**src/rtl/nisc_pkg.sv**
```systemverilog
// Shared definitions for the NISC register file arbiter.
package nisc_pkg;

  typedef enum logic {ARB_IDLE, ARB_LOCKED} arb_state_t;

  // Width of the lock burst counter, which must hold values up to max_burst.
  function automatic int cnt_width(input int max_burst);
    return $clog2(max_burst + 1);
  endfunction

endpackage

```
**src/rtl/rr_pick.sv**
```systemverilog
// Combinational round-robin picker: the first set req bit at or above ptr,
// wrapping modulo NREQ, is returned as a one-hot grant and as an index.
module rr_pick #(
  parameter int NREQ  = 2,
  parameter int PTR_W = 1
) (
  input  logic [NREQ-1:0]  req,
  input  logic [PTR_W-1:0] ptr,
  output logic [NREQ-1:0]  gnt,
  output logic [PTR_W-1:0] idx,
  output logic             any
);

  logic [PTR_W:0]   pos_wide;
  logic [PTR_W-1:0] pos;

  // Walk the requesters starting at ptr and keep the first active one.
  always_comb begin
    gnt      = '0;
    idx      = '0;
    any      = 1'b0;
    pos_wide = '0;
    pos      = '0;
    for (int i = 0; i < NREQ; i++) begin
      pos_wide = {1'b0, ptr} + (PTR_W + 1)'(i);
      if (pos_wide >= (PTR_W + 1)'(NREQ)) begin
        pos_wide = pos_wide - (PTR_W + 1)'(NREQ);
      end
      pos = pos_wide[PTR_W-1:0];
      if (!any && req[pos]) begin
        any      = 1'b1;
        gnt[pos] = 1'b1;
        idx      = pos;
      end
    end
  end

endmodule

```
**src/rtl/regs_arbiter.sv**
```systemverilog
// Round-robin arbiter with bounded locking in front of the single-port
// NISC register file. Grants are combinational; read valid is registered.
module regs_arbiter
  import nisc_pkg::*;
#(
  parameter int N         = 8,
  parameter int RSIZE     = 1,
  parameter int NREQ      = 2,
  parameter int MAX_BURST = 4
) (
  input  logic                  clk,
  input  logic                  reset,
  input  logic [NREQ-1:0]       req,
  input  logic [NREQ-1:0]       lock,
  input  logic [NREQ-1:0]       we,
  input  logic [NREQ*RSIZE-1:0] addr,
  input  logic [NREQ*N-1:0]     wdata,
  output logic [NREQ-1:0]       gnt,
  output logic [NREQ-1:0]       rvalid,
  output logic [N-1:0]          rdata,
  output logic                  rf_w,
  output logic [RSIZE-1:0]      rf_addr,
  output logic [N-1:0]          rf_wdata,
  input  logic [N-1:0]          rf_rdata
);

  localparam int PTR_W = (NREQ > 1) ? $clog2(NREQ) : 1;
  localparam int CNT_W = cnt_width(MAX_BURST);

  arb_state_t       state_q, state_d;
  logic [PTR_W-1:0] ptr_q, ptr_d;
  logic [PTR_W-1:0] owner_q, owner_d;
  logic [CNT_W-1:0] cnt_q, cnt_d;
  logic [NREQ-1:0]  rvalid_q, rvalid_d;

  logic [NREQ-1:0]  pick_gnt;
  logic [PTR_W-1:0] pick_idx;
  logic             pick_any;
  logic [PTR_W-1:0] sel_idx;

  logic [RSIZE-1:0] addr_a  [NREQ];
  logic [N-1:0]     wdata_a [NREQ];

  for (genvar g = 0; g < NREQ; g++) begin : g_unpack
    assign addr_a[g]  = addr[g*RSIZE +: RSIZE];
    assign wdata_a[g] = wdata[g*N +: N];
  end

  function automatic logic [PTR_W-1:0] next_ptr(input logic [PTR_W-1:0] p);
    if (p == PTR_W'(NREQ - 1)) begin
      return '0;
    end
    return p + 1'b1;
  endfunction

  rr_pick #(
    .NREQ  (NREQ),
    .PTR_W (PTR_W)
  ) u_pick (
    .req (req),
    .ptr (ptr_q),
    .gnt (pick_gnt),
    .idx (pick_idx),
    .any (pick_any)
  );

  // Next-state, grant and register file port logic.
  always_comb begin
    state_d  = state_q;
    ptr_d    = ptr_q;
    owner_d  = owner_q;
    cnt_d    = cnt_q;
    gnt      = '0;
    sel_idx  = '0;
    rf_w     = 1'b0;
    rf_addr  = '0;
    rf_wdata = '0;
    rvalid_d = '0;

    if (!reset) begin
      unique case (state_q)
        ARB_IDLE: begin
          if (pick_any) begin
            gnt     = pick_gnt;
            sel_idx = pick_idx;
            ptr_d   = next_ptr(pick_idx);
            // A burst of one cycle is just the granting cycle, so no lock.
            if (lock[pick_idx] && (MAX_BURST > 1)) begin
              state_d = ARB_LOCKED;
              owner_d = pick_idx;
              cnt_d   = CNT_W'(1);
            end
          end
        end
        ARB_LOCKED: begin
          gnt[owner_q] = req[owner_q];
          sel_idx      = owner_q;
          // cnt counts cycles already held; this cycle is number cnt+1, so
          // the owner is released once this cycle brings it to MAX_BURST.
          if (!lock[owner_q] || (cnt_q >= CNT_W'(MAX_BURST - 1))) begin
            state_d = ARB_IDLE;
            ptr_d   = next_ptr(owner_q);
          end else begin
            cnt_d = cnt_q + 1'b1;
          end
        end
        default: state_d = ARB_IDLE;
      endcase

      if (|gnt) begin
        rf_w     = we[sel_idx];
        rf_addr  = addr_a[sel_idx];
        rf_wdata = wdata_a[sel_idx];
      end
      rvalid_d = gnt & ~we;
    end
  end

  // State, pointer, lock counter and read-valid registers.
  always_ff @(posedge clk) begin
    if (reset) begin
      state_q  <= ARB_IDLE;
      ptr_q    <= '0;
      owner_q  <= '0;
      cnt_q    <= '0;
      rvalid_q <= '0;
    end else begin
      state_q  <= state_d;
      ptr_q    <= ptr_d;
      owner_q  <= owner_d;
      cnt_q    <= cnt_d;
      rvalid_q <= rvalid_d;
    end
  end

  // A read completing while reset is asserted is discarded, not reported.
  assign rvalid = rvalid_q & {NREQ{~reset}};
  assign rdata  = rf_rdata;

endmodule

```
**config.mk**
```make
export PLATFORM = asap7
export DESIGN_NAME = regs_arbiter
export DESIGN_NICKNAME = d
export VERILOG_FILES = /design/src/rtl/nisc_pkg.sv /design/src/rtl/rr_pick.sv /design/src/rtl/regs_arbiter.sv
export SDC_FILE = /design/constraint.sdc
export NUM_CORES = 1
export LEC_CHECK = 0
export ABC_AREA = 0
export BUFFER_PORTS_ARGS = -buffer_cell BUFx3_ASAP7_75t_R
export CORE_ASPECT_RATIO = 1.25
export CORE_MARGIN = 0.75
export CORE_UTILIZATION = 40
export CORNER = WC
export DETAILED_ROUTE_END_ITERATION = 8
export PLACE_DENSITY = 0.76
export SYNTH_ARGS = -nofsm -noshare
export SYNTH_HDL_FRONTEND = slang
export SYNTH_SLANG_ARGS = --single-unit
```
**constraint.sdc**
```tcl
# times in ps, capacitances in fF
create_clock -name clk -period 610 [get_ports clk]
set_input_delay 61 -clock clk [delete_from_list [all_inputs] [get_ports clk]]
set_output_delay 61 -clock clk [all_outputs]
set_load 2 [all_outputs]
```
==> results of run 1 <==
[layout make-up]
type	instances	area share [%]
clock buffers	3	1.529
inverters	9	2.956
multi-input cells	67	46.79
flip-flops and latches	8	16.31
well taps	42	8.563
repair buffers	39	23.85
[synth_stat cells (all sizes together)]
library cell / n / share of area (%)
AND2: 24 / 19
BUF: 16 / 13
OA21: 15 / 14
INV: 9 / 3.9
DFFHQN: 8 / 22
AND3: 6 / 5.0
NOR2: 4 / 3.2
NAND2: 3 / 2.4
OA211: 3 / 3.2
AOI21: 2 / 2.2
OAI21: 2 / 2.2
AO21: 1 / 0.81
AO221: 1 / 1.3
AO22: 1 / 1.2
AO32: 1 / 1.1
AOI211: 1 / 1.6
AOI221: 1 / 1.9
OA22: 1 / 1.3
OR2: 1 / 0.81
[through the flow]
step / power [uW] / setup slack [ps]
floorplan: 28.22 / 260.5
CTS: 39.52 / 152.7
finish: 39.18 / 158.0
global placement: 31.82 / 222.9
global route: 41.00 / 132.4
detailed placement: 32.00 / 217.1
[worst max-delay path: stages (launching register included)]
cell,delay (ps)
DFFHQNx1,121
OR2x2,60
OAI21x1,44
AND2x2,46
OA21x2,36
BUFx3,30
[sequential cells by signal, summed over array words and instances, names as in the netlist]
signal	cells
rvalid_q	2
cnt_q	3
owner_q	1
state_q	1
ptr_q	1
[kinds of logic (layout without fill, tap and decap cells)]
| family | after synthesis | in the layout | synth area share [%] |
|---|---|---|---|
| flip-flops | 8 | 8 | 21.56 |
| buffers and inverters | 25 | 51 | 16.58 |
| AO/OA/AOI/OAI | 29 | 29 | 31.00 |
| AND/OR/NAND/NOR | 38 | 38 | 30.86 |
[metal layers]
| metal | vias up | global-route usage [%] | share of wire, % |
|---|---|---|---|
| M1 | 374 | - | - |
| M2 | 415 | 12.33 | 33 |
| M3 | 55 | 13.06 | 43 |
| M4 | 26 | 3.711 | 18 |
| M5 | 2 | 1.827 | 4.6 |
| M6 | 0 | 0.3096 | 0 |
| M7 | - | 0 | 0 |
[worst min path at each step]
stage                     slack (ps)     endpoint     start  cells after the start
after floorplan                   78  rvalid_q[0]     we[0]                      2
after global placement            89     cnt_q[2]  cnt_q[2]                      2
after detailed placement          92      state_q     reset                      2
after CTS                         30      state_q     reset                      2
after global routing              28      state_q     reset                      2
final                             31      state_q     reset                      2
[power groups by stage]
stage | Sequential [uW] | Clock (uW) | Combinational (uW)
finish | 14.4 | 7.72 | 17.0
global route | 14.5 | 8.45 | 18.1
CTS | 14.4 | 7.88 | 17.2
detailed placement | 14.8 | 0 | 17.2
global placement | 14.8 | 0 | 17.1
floorplan | 14.4 | 0 | 13.8
==> key figures, run 1 <==
Final layout
  – Fin area: 14.30 um2
  – Nets: 162
  – Synth-to-layout area growth: 32.21%
  – Fillers: 154
  – Most common cell after layout, fill and taps aside: BUFx3
  – Non-Filler Instances: 168
  – Multi-input gate area: 6.692 um2
  – Most frequent cells in the layout: BUFx3 (39), AND2x2 (24), OA21x2 (15), DFFHQNx1 (8), INVx1 (7)
  – ANT cells: 0
  – Flip-flop and latch area: 2.333 um2
  – Layout cell share with drive strength beyond 1: 70.63%
  – Fin util: 54.32%

Detailed routing
  – M3 WL: 95 um
  – DRT Wirelength: 219 um
  – WL per Instance: 1.304 um
  – DR vias/cell: 5.190
  – DRT Pass-1 Iters: 2
  – Vias: 872
  – Wire length on M2: 72 um
  – Initial drt markers: 9
  – Post-DRT Antenna Nets: 0
  – M4 WL: 40 um
  – DRC Markers: 0

STA
  – RSZ-0062 raised after global routing: false
  – Worst-margin pin slew: 109.0 ps
  – Fmax: 2212 MHz
  – Final Critical Period: 452.0 ps
  – Relative slew slack: 65.95%
  – Final Cycle Share: 74.11%
  – Setup Skew: 2.739 ps
  – Fin Hold WS: 31.26 ps
  – Final hold vios: 0
  – Setup TNS: 0 ps
  – Final setup violation count: 0
  – Final Slew Violations: 0

Floorplan
  – Rows: 21
  – Die area: 44.99 um2
  – Core area: 26.33 um2
  – Die Y: 7.314 um
  – Die width: 6.151 um
  – Io pins: 56
  – Starting Density: 41.08%

Logic synthesis
  – Synthesized area per cell: 0.1082 um2
  – Mapped Cells: 100
  – Ys Warns: 1
  – Post-synthesis register bit count: 8
  – Post-synth cell types: 23
  – Seq/Total Area, Yosys: 21.56%
  – Synth Net Count: 134
  – Cell area after synthesis: 10.82 um2

Clock network
  – CTS tree: done
  – Worst-path clk slew: 23 ps
  – Setup Buffers After CTS: 0
  – Clk Latency, worst-skew pair: 54 ps
  – CTS Buf Count: 3
  – CTS Sinks: 8
  – H-tree depth: 1
  – CTS root buf: BUFx2
  – Clk buf depth: 2
  – CTS resizes: 0
  – Hold buffer count at CTS: 0

Critical path
  – Worst reg2reg endpoint: rvalid_q[1]
  – Reg2Reg Setup Slack: 285 ps
  – FF-to-FF path depth: 4
  – Worst setup SP type: flip-flop
  – Req. time, crit path: 549 ps
  – CP Capture Type: output pin
  – CP Capture Point: rf_wdata[0]
  – Arr. time, crit path: 391 ps
  – Worst Setup SP: state_q
  – Critical Path Fanout Max: 11
  – Setup CP Type: reg2out
  – R2r startpoint: state_q

Flow run
  – Max Cap Viol: 0

Worst hold path
  – Hold Crit Class: in2reg

Pwr
  – Pleak: 0.1965 uW
  – Worst IR Drop VDD: 1.325 mV
  – Reg power frac: 36.8%
  – Logic pwr share: 43.5%
  – Clock Power Share: 19.7%
  – Pwr Density: 2739 nW/um2
  – P_int: 27.36 uW
  – Switching power share of the total: 29.66%
  – Sw Pwr: 11.62 uW

GRT
  – Largest net degree at the start of global routing: 12
  – First-pass GRT wire length: 361 um
  – Vias in the first global route: 875
  – Global Route Usage Sum: 6.373%
  – Grt total ovfl: 0

Place
  – Dpl cell area: 14.08 um2
  – Routability congestion estimate: 0.4730
  – Placed Cells: 165
  – HPWL Detailed: 192.3 um
  – Number of buffers added on ports: 39

Status
  – Run status: finished clean
Power figures use the tool's default switching activity.
==> run 2: changes to the inputs <==
--- a/config.mk
+++ b/config.mk
@@ -5,14 +5,14 @@
 export SDC_FILE = /design/constraint.sdc
 export NUM_CORES = 1
 export LEC_CHECK = 0
-export ABC_AREA = 0
+export ABC_AREA = 1
 export BUFFER_PORTS_ARGS = -buffer_cell BUFx3_ASAP7_75t_R
 export CORE_ASPECT_RATIO = 1.25
 export CORE_MARGIN = 0.75
 export CORE_UTILIZATION = 40
 export CORNER = WC
 export DETAILED_ROUTE_END_ITERATION = 8
-export PLACE_DENSITY = 0.76
+export PLACE_DENSITY = 0.74
 export SYNTH_ARGS = -nofsm -noshare
 export SYNTH_HDL_FRONTEND = slang
 export SYNTH_SLANG_ARGS = --single-unit
==> constraint.sdc (replaced) <==
# times in ps, capacitances in fF
create_clock -name clk -period 470 [get_ports clk]
set_input_delay 47 -clock clk [delete_from_list [all_inputs] [get_ports clk]]
set_output_delay 47 -clock clk [all_outputs]
set_load 2 [all_outputs]
==> key figures, run 2 <==
STA
  – Relative slew slack: 63.22%
  – Final Critical Period: 438.1 ps
  – Final hold vios: 0
  – Worst-margin pin slew: 117.7 ps
  – Final setup violation count: 0
  – Final Cycle Share: 93.20%
  – Setup Skew: 2.881 ps
  – Setup TNS: 0 ps
  – Final Slew Violations: 0
  – RSZ-0062 raised after global routing: false
  – Fmax: 2283 MHz

Final layout
  – ANT cells: 0
  – Largest register FFs: 3
  – Most frequent cells in the layout: BUFx3 (39), NAND2x1 (30), INVx1 (11), AOI22x1 (11), NOR2x1 (9)
  – Largest regs: cnt_q (3), rvalid_q (2)
  – Non-Filler Instances: 183
  – Most flops, register: cnt_q
  – Layout cell share with drive strength beyond 1: 38.85%
  – Synth-to-layout area growth: 33.54%
  – Most common cell after layout, fill and taps aside: BUFx3
  – Nets: 175

Pwr
  – Reg power frac: 33.9%
  – Pleak: 0.1865 uW
  – Logic pwr share: 47.9%
  – Clock Power Share: 18.3%
  – Total power: 54.90 uW
  – P_int: 34.01 uW
  – Sw Pwr: 20.70 uW
  – Pwr Density: 3503 nW/um2
  – Worst IR Drop VDD: 1.786 mV
  – Switching power share of the total: 37.71%

Critical path
  – CP bufs+invs: 2
  – Worst setup SP type: flip-flop
  – Critical Path Max Stage Delay: 95 ps
  – Critical Path Fanout Max: 10
  – Req. time, crit path: 423 ps
  – Slowest cell on crit path: DFFHQNx1
  – Number of cells on the critical path: 6
  – Setup CP Type: reg2out
  – CP Capture Type: output pin
  – Arr. time, crit path: 391 ps
  – CP Cell Sequence: NOR2x1 > AO21x2 > BUFx2 > NAND2x1 > AOI22x1 > BUFx3
  – CP top delay family: buffers and inverters
  – FF-to-FF path depth: 6

Logic synthesis
  – Most used DFF post-synth: DFFHQNx1
  – Area leader, netlist: NAND2x1
  – Share of the synthesized area in the top cell type: 22.36%
  – Post-synthesis register bit count: 8
  – Seq/Total Area, Yosys: 19.88%
  – Post-synth cell types: 22
  – Synthesized area per cell: 0.1097 um2
  – Top post-synthesis cells by area: NAND2x1 (22%), DFFHQNx1 (20%), AOI22x1 (14%)
  – Count leader, synth: NAND2x1
  – Ys Warns: 1
  – Mapped Cells: 107
  – Post-synthesis async set-or-reset flop share: 0%
  – Top post-synthesis cells by count: NAND2x1 (30), AOI22x1 (11), INVx1 (11)
  – Synth Net Count: 141
  – Cell area after synthesis: 11.74 um2

Clock network
  – CTS resizes: 0
  – H-tree depth: 1
  – Clk buf depth: 2
  – CTS Buf Count: 3
  – Worst-path clk slew: 23 ps
  – CTS root buf: BUFx2
  – Hold buffer count at CTS: 0
  – CTS tree: done
  – CTS Sinks: 8
  – Clk Latency, worst-skew pair: 54 ps
  – Setup Buffers After CTS: 0

Floorplan
  – Starting Density: 41.11%
  – Die width: 6.344 um
  – Rows: 22
  – Die Y: 7.555 um
  – Core area: 28.55 um2
  – Die area: 47.93 um2
  – Io pins: 56

Detailed routing
  – DRT Pass-1 Iters: 2
  – DRC Markers: 0
  – Initial drt markers: 21
  – DR vias/cell: 4.984
  – WL per Instance: 1.344 um
  – Vias: 912
  – DRT Wirelength: 246 um
  – Post-DRT Antenna Nets: 0

Place
  – Number of buffers added on ports: 39
  – HPWL Detailed: 219.9 um
  – Routability congestion estimate: 0.5524
  – Placed Cells: 180

Flow run
  – Max Cap Viol: 0

GRT
  – Global Route Usage Sum: 7.015%
  – First-pass GRT wire length: 427 um
  – Largest net degree at the start of global routing: 13
  – Grt total ovfl: 0
  – Vias in the first global route: 973

Worst hold path
  – Hold Path Stages: 2
  – Hold Crit Class: in2reg

Status
  – Run status: finished clean
==> run 2: kinds of logic after synthesis <==
kind of cell,after synthesis,synth area share [%]
AO/OA/AOI/OAI,25,27.33
AND/OR/NAND/NOR,47,36.77
flip-flops,8,19.88
buffers and inverters,27,16.02
==> run 2: path summary, 6_finish.rpt <==
check	start	to	slack [ps]
setup / recovery	owner_q	rf_wdata[7]	32
hold / removal	we[0]	rvalid_q[0]	7
setup reg to reg	state_q	state_q	138
hold reg to reg	cnt_q[1]	cnt_q[1]	77
==> run 2: metal layers <==
| metal | wire length, um | part of all wire, % | track usage, % | vias up |
|---|---|---|---|---|
| M1 | - | - | - | 398 |
| M2 | 79 | 32 | 11.69 | 432 |
| M3 | 110 | 45 | 13.68 | 58 |
| M4 | 43 | 17 | 6.010 | 20 |
| M5 | 12 | 4.9 | 2.973 | 4 |
| M6 | 0 | 0 | 0.2809 | 0 |
| M7 | 0 | 0 | 0 | - |
==> run 2: worst register-to-register path, stage by stage, from the launching register on <==
cell and delay [ps]:
DFFHQNx1 95, BUFx2 51, OAI21x1 27, AOI21x1 31
NAND2x1 39, NAND2x1 37, AND2x2 37
==> run 2: power groups by stage <==
stage               sequential (uW)  combinational [uW]  clock [uW]
detailed placement             19.1                26.5           0
global route                   18.7                28.0        11.2
CTS                            18.6                26.6        10.4
finish                         18.6                26.3        10.0
global placement               19.1                26.2           0
floorplan                      18.8                20.1           0
==> run 2: stage by stage <==
stage          util [%]  worst slack [ps]  area (um2)  hold slack [ps]
2_1_floorplan         -             142.9       11.74            42.29
3_3_place_gp      54.14             94.84       15.45            67.64
3_5_place_dp      54.14             91.04       15.45            67.91
4_1_cts           54.90             28.44       15.67            5.669
5_1_grt           54.90             8.667       15.67            3.489
6_report          54.90             31.94       15.67            6.789
==> run 2: final cells by class <==
type	count	area [um2]
clock buffer	3	0.2187
fill	171	12.87
inverter	14	0.6853
multi-input combinational	72	7.523
sequential	8	2.333
tap	44	1.283
timing repair buffer	42	3.630
==> run 3: changes to the inputs <==
--- a/config.mk
+++ b/config.mk
@@ -12,6 +12,7 @@
 export CORE_UTILIZATION = 40
 export CORNER = WC
 export DETAILED_ROUTE_END_ITERATION = 8
+export MAX_ROUTING_LAYER = M5
 export PLACE_DENSITY = 0.74
 export SYNTH_ARGS = -nofsm -noshare
 export SYNTH_HDL_FRONTEND = slang
==> key figures, run 3 (synthesis results as in run 2) <==
Status
  – Run status: finished clean

Critical path
  – Critical Path Fanout Max: 10
  – Req. time, crit path: 423 ps
  – Setup CP Type: reg2out
  – FF-to-FF path depth: 6
  – Arr. time, crit path: 391 ps
  – Worst setup SP type: flip-flop
  – CP Capture Type: output pin

Detailed routing
  – DRC Markers: 0
  – Vias: 947
  – DRT Wirelength: 242 um
  – DR vias/cell: 5.175
  – Post-DRT Antenna Nets: 0
  – WL per Instance: 1.322 um
  – Initial drt markers: 6
  – DRT Pass-1 Iters: 2

Worst hold path
  – Hold Path Stages: 2
  – Hold Crit Class: in2reg

Clock network
  – CTS root buf: BUFx2
  – CTS Sinks: 8
  – CTS tree: done
  – Worst-path clk slew: 22 ps
  – Hold buffer count at CTS: 0
  – CTS Buf Count: 3
  – Setup Buffers After CTS: 0
  – Clk buf depth: 2
  – H-tree depth: 1
  – CTS resizes: 0
  – Clk Latency, worst-skew pair: 54 ps

Final layout
  – Synth-to-layout area growth: 33.54%
  – Most common cell after layout, fill and taps aside: BUFx3
  – Largest register FFs: 3
  – Nets: 175
  – Multi-input gate area: 7.523 um2
  – Largest regs: cnt_q (3), rvalid_q (2)
  – Most frequent cells in the layout: BUFx3 (39), NAND2x1 (30), INVx1 (11), AOI22x1 (11), NOR2x1 (9)
  – ANT cells: 0
  – Fillers: 174
  – Flip-flop and latch area: 2.333 um2
  – Layout cell share with drive strength beyond 1: 38.85%
  – Most flops, register: cnt_q
  – Fin util: 54.90%

Floorplan
  – Die width: 6.344 um
  – Rows: 22
  – Die area: 47.93 um2
  – Core area: 28.55 um2
  – Io pins: 56
  – Starting Density: 41.11%
  – Die Y: 7.555 um

Place
  – Dpl ws: 92.15 ps
  – HPWL Detailed: 218.1 um
  – Number of buffers added on ports: 39
  – Routability congestion estimate: 0.6328

STA
  – Worst-margin pin slew: 116.1 ps
  – Final setup margin: 31.97 ps
  – Final Critical Period: 438.0 ps
  – Fmax: 2283 MHz
  – Final setup violation count: 0
  – Final Cycle Share: 93.20%
  – Relative slew slack: 63.73%
  – Final hold vios: 0
  – Setup TNS: 0 ps
  – Setup Skew: 2.786 ps
  – RSZ-0062 raised after global routing: false
  – Fin Hold WS: 6.662 ps
  – Final Slew Violations: 0

GRT
  – Vias in the first global route: 978
  – Largest net degree at the start of global routing: 13
  – Global routing M4 resource utilization: 5.749%
  – GR peak layer: M3
  – Global Route Usage Sum: 8.834%
  – M2 Use GR: 11.73%
  – First-pass GRT wire length: 417 um
  – Global routing M3 resource utilization: 12.95%
  – Grt total ovfl: 0

Flow run
  – Max Cap Viol: 0

Pwr
  – Pleak: 0.1865 uW
  – Total power: 54.84 uW
  – Pwr Density: 3499 nW/um2
  – Worst IR Drop VDD: 2.465 mV
==> run 3: cell counts in the layout (fill, tap and decap cells not counted) <==
No cell type changed its count.
==> run 3: metal layers <==
layer / vias up / wire length [um]
M2: 454 / 82
M1: 398 / -
M3: 73 / 107
M5: 0 / 12
M6: 0 / 0
M4: 22 / 40
M7: - / 0
==> run 3: worst max-delay path, stage by stage, from the launching register on <==
cell and delay [ps]:
DFFHQNx1 95, NOR2x1 32, AO21x2 54, BUFx2 60, NAND2x1 33, AOI22x1 22
BUFx3 38
==> run 3: path summary, 6_finish.rpt <==
kind / start / endpoint / slack (ps)
setup / recovery: owner_q / rf_wdata[7] / 32
hold / removal: we[0] / rvalid_q[0] / 7
setup reg to reg: state_q / state_q / 140
hold reg to reg: cnt_q[1] / cnt_q[1] / 76
==> run 3: report_power, final <==
group | switching (uW) | leakage, uW | internal [uW]
Combinational | 14.8 | 0.162 | 11.3
Clock | 4.93 | 0.00283 | 5.06
Sequential | 0.931 | 0.0216 | 17.6
Total | 20.6 | 0.187 | 34.0
==> run 3: through the flow <==
stage | area, um2 | std cells
global route | 15.67 | 183
finish | 15.67 | 183
global placement | 15.45 | 180
floorplan | 11.74 | 107
CTS | 15.67 | 183
detailed placement | 15.45 | 180
==> run 3: cell type report <==
type / instances / area share [%]
clock buffer: 3 / 1.395
inverter: 14 / 4.372
multi-input combinational: 72 / 48.00
sequential: 8 / 14.88
tap: 44 / 8.186
timing repair buffer: 42 / 23.16
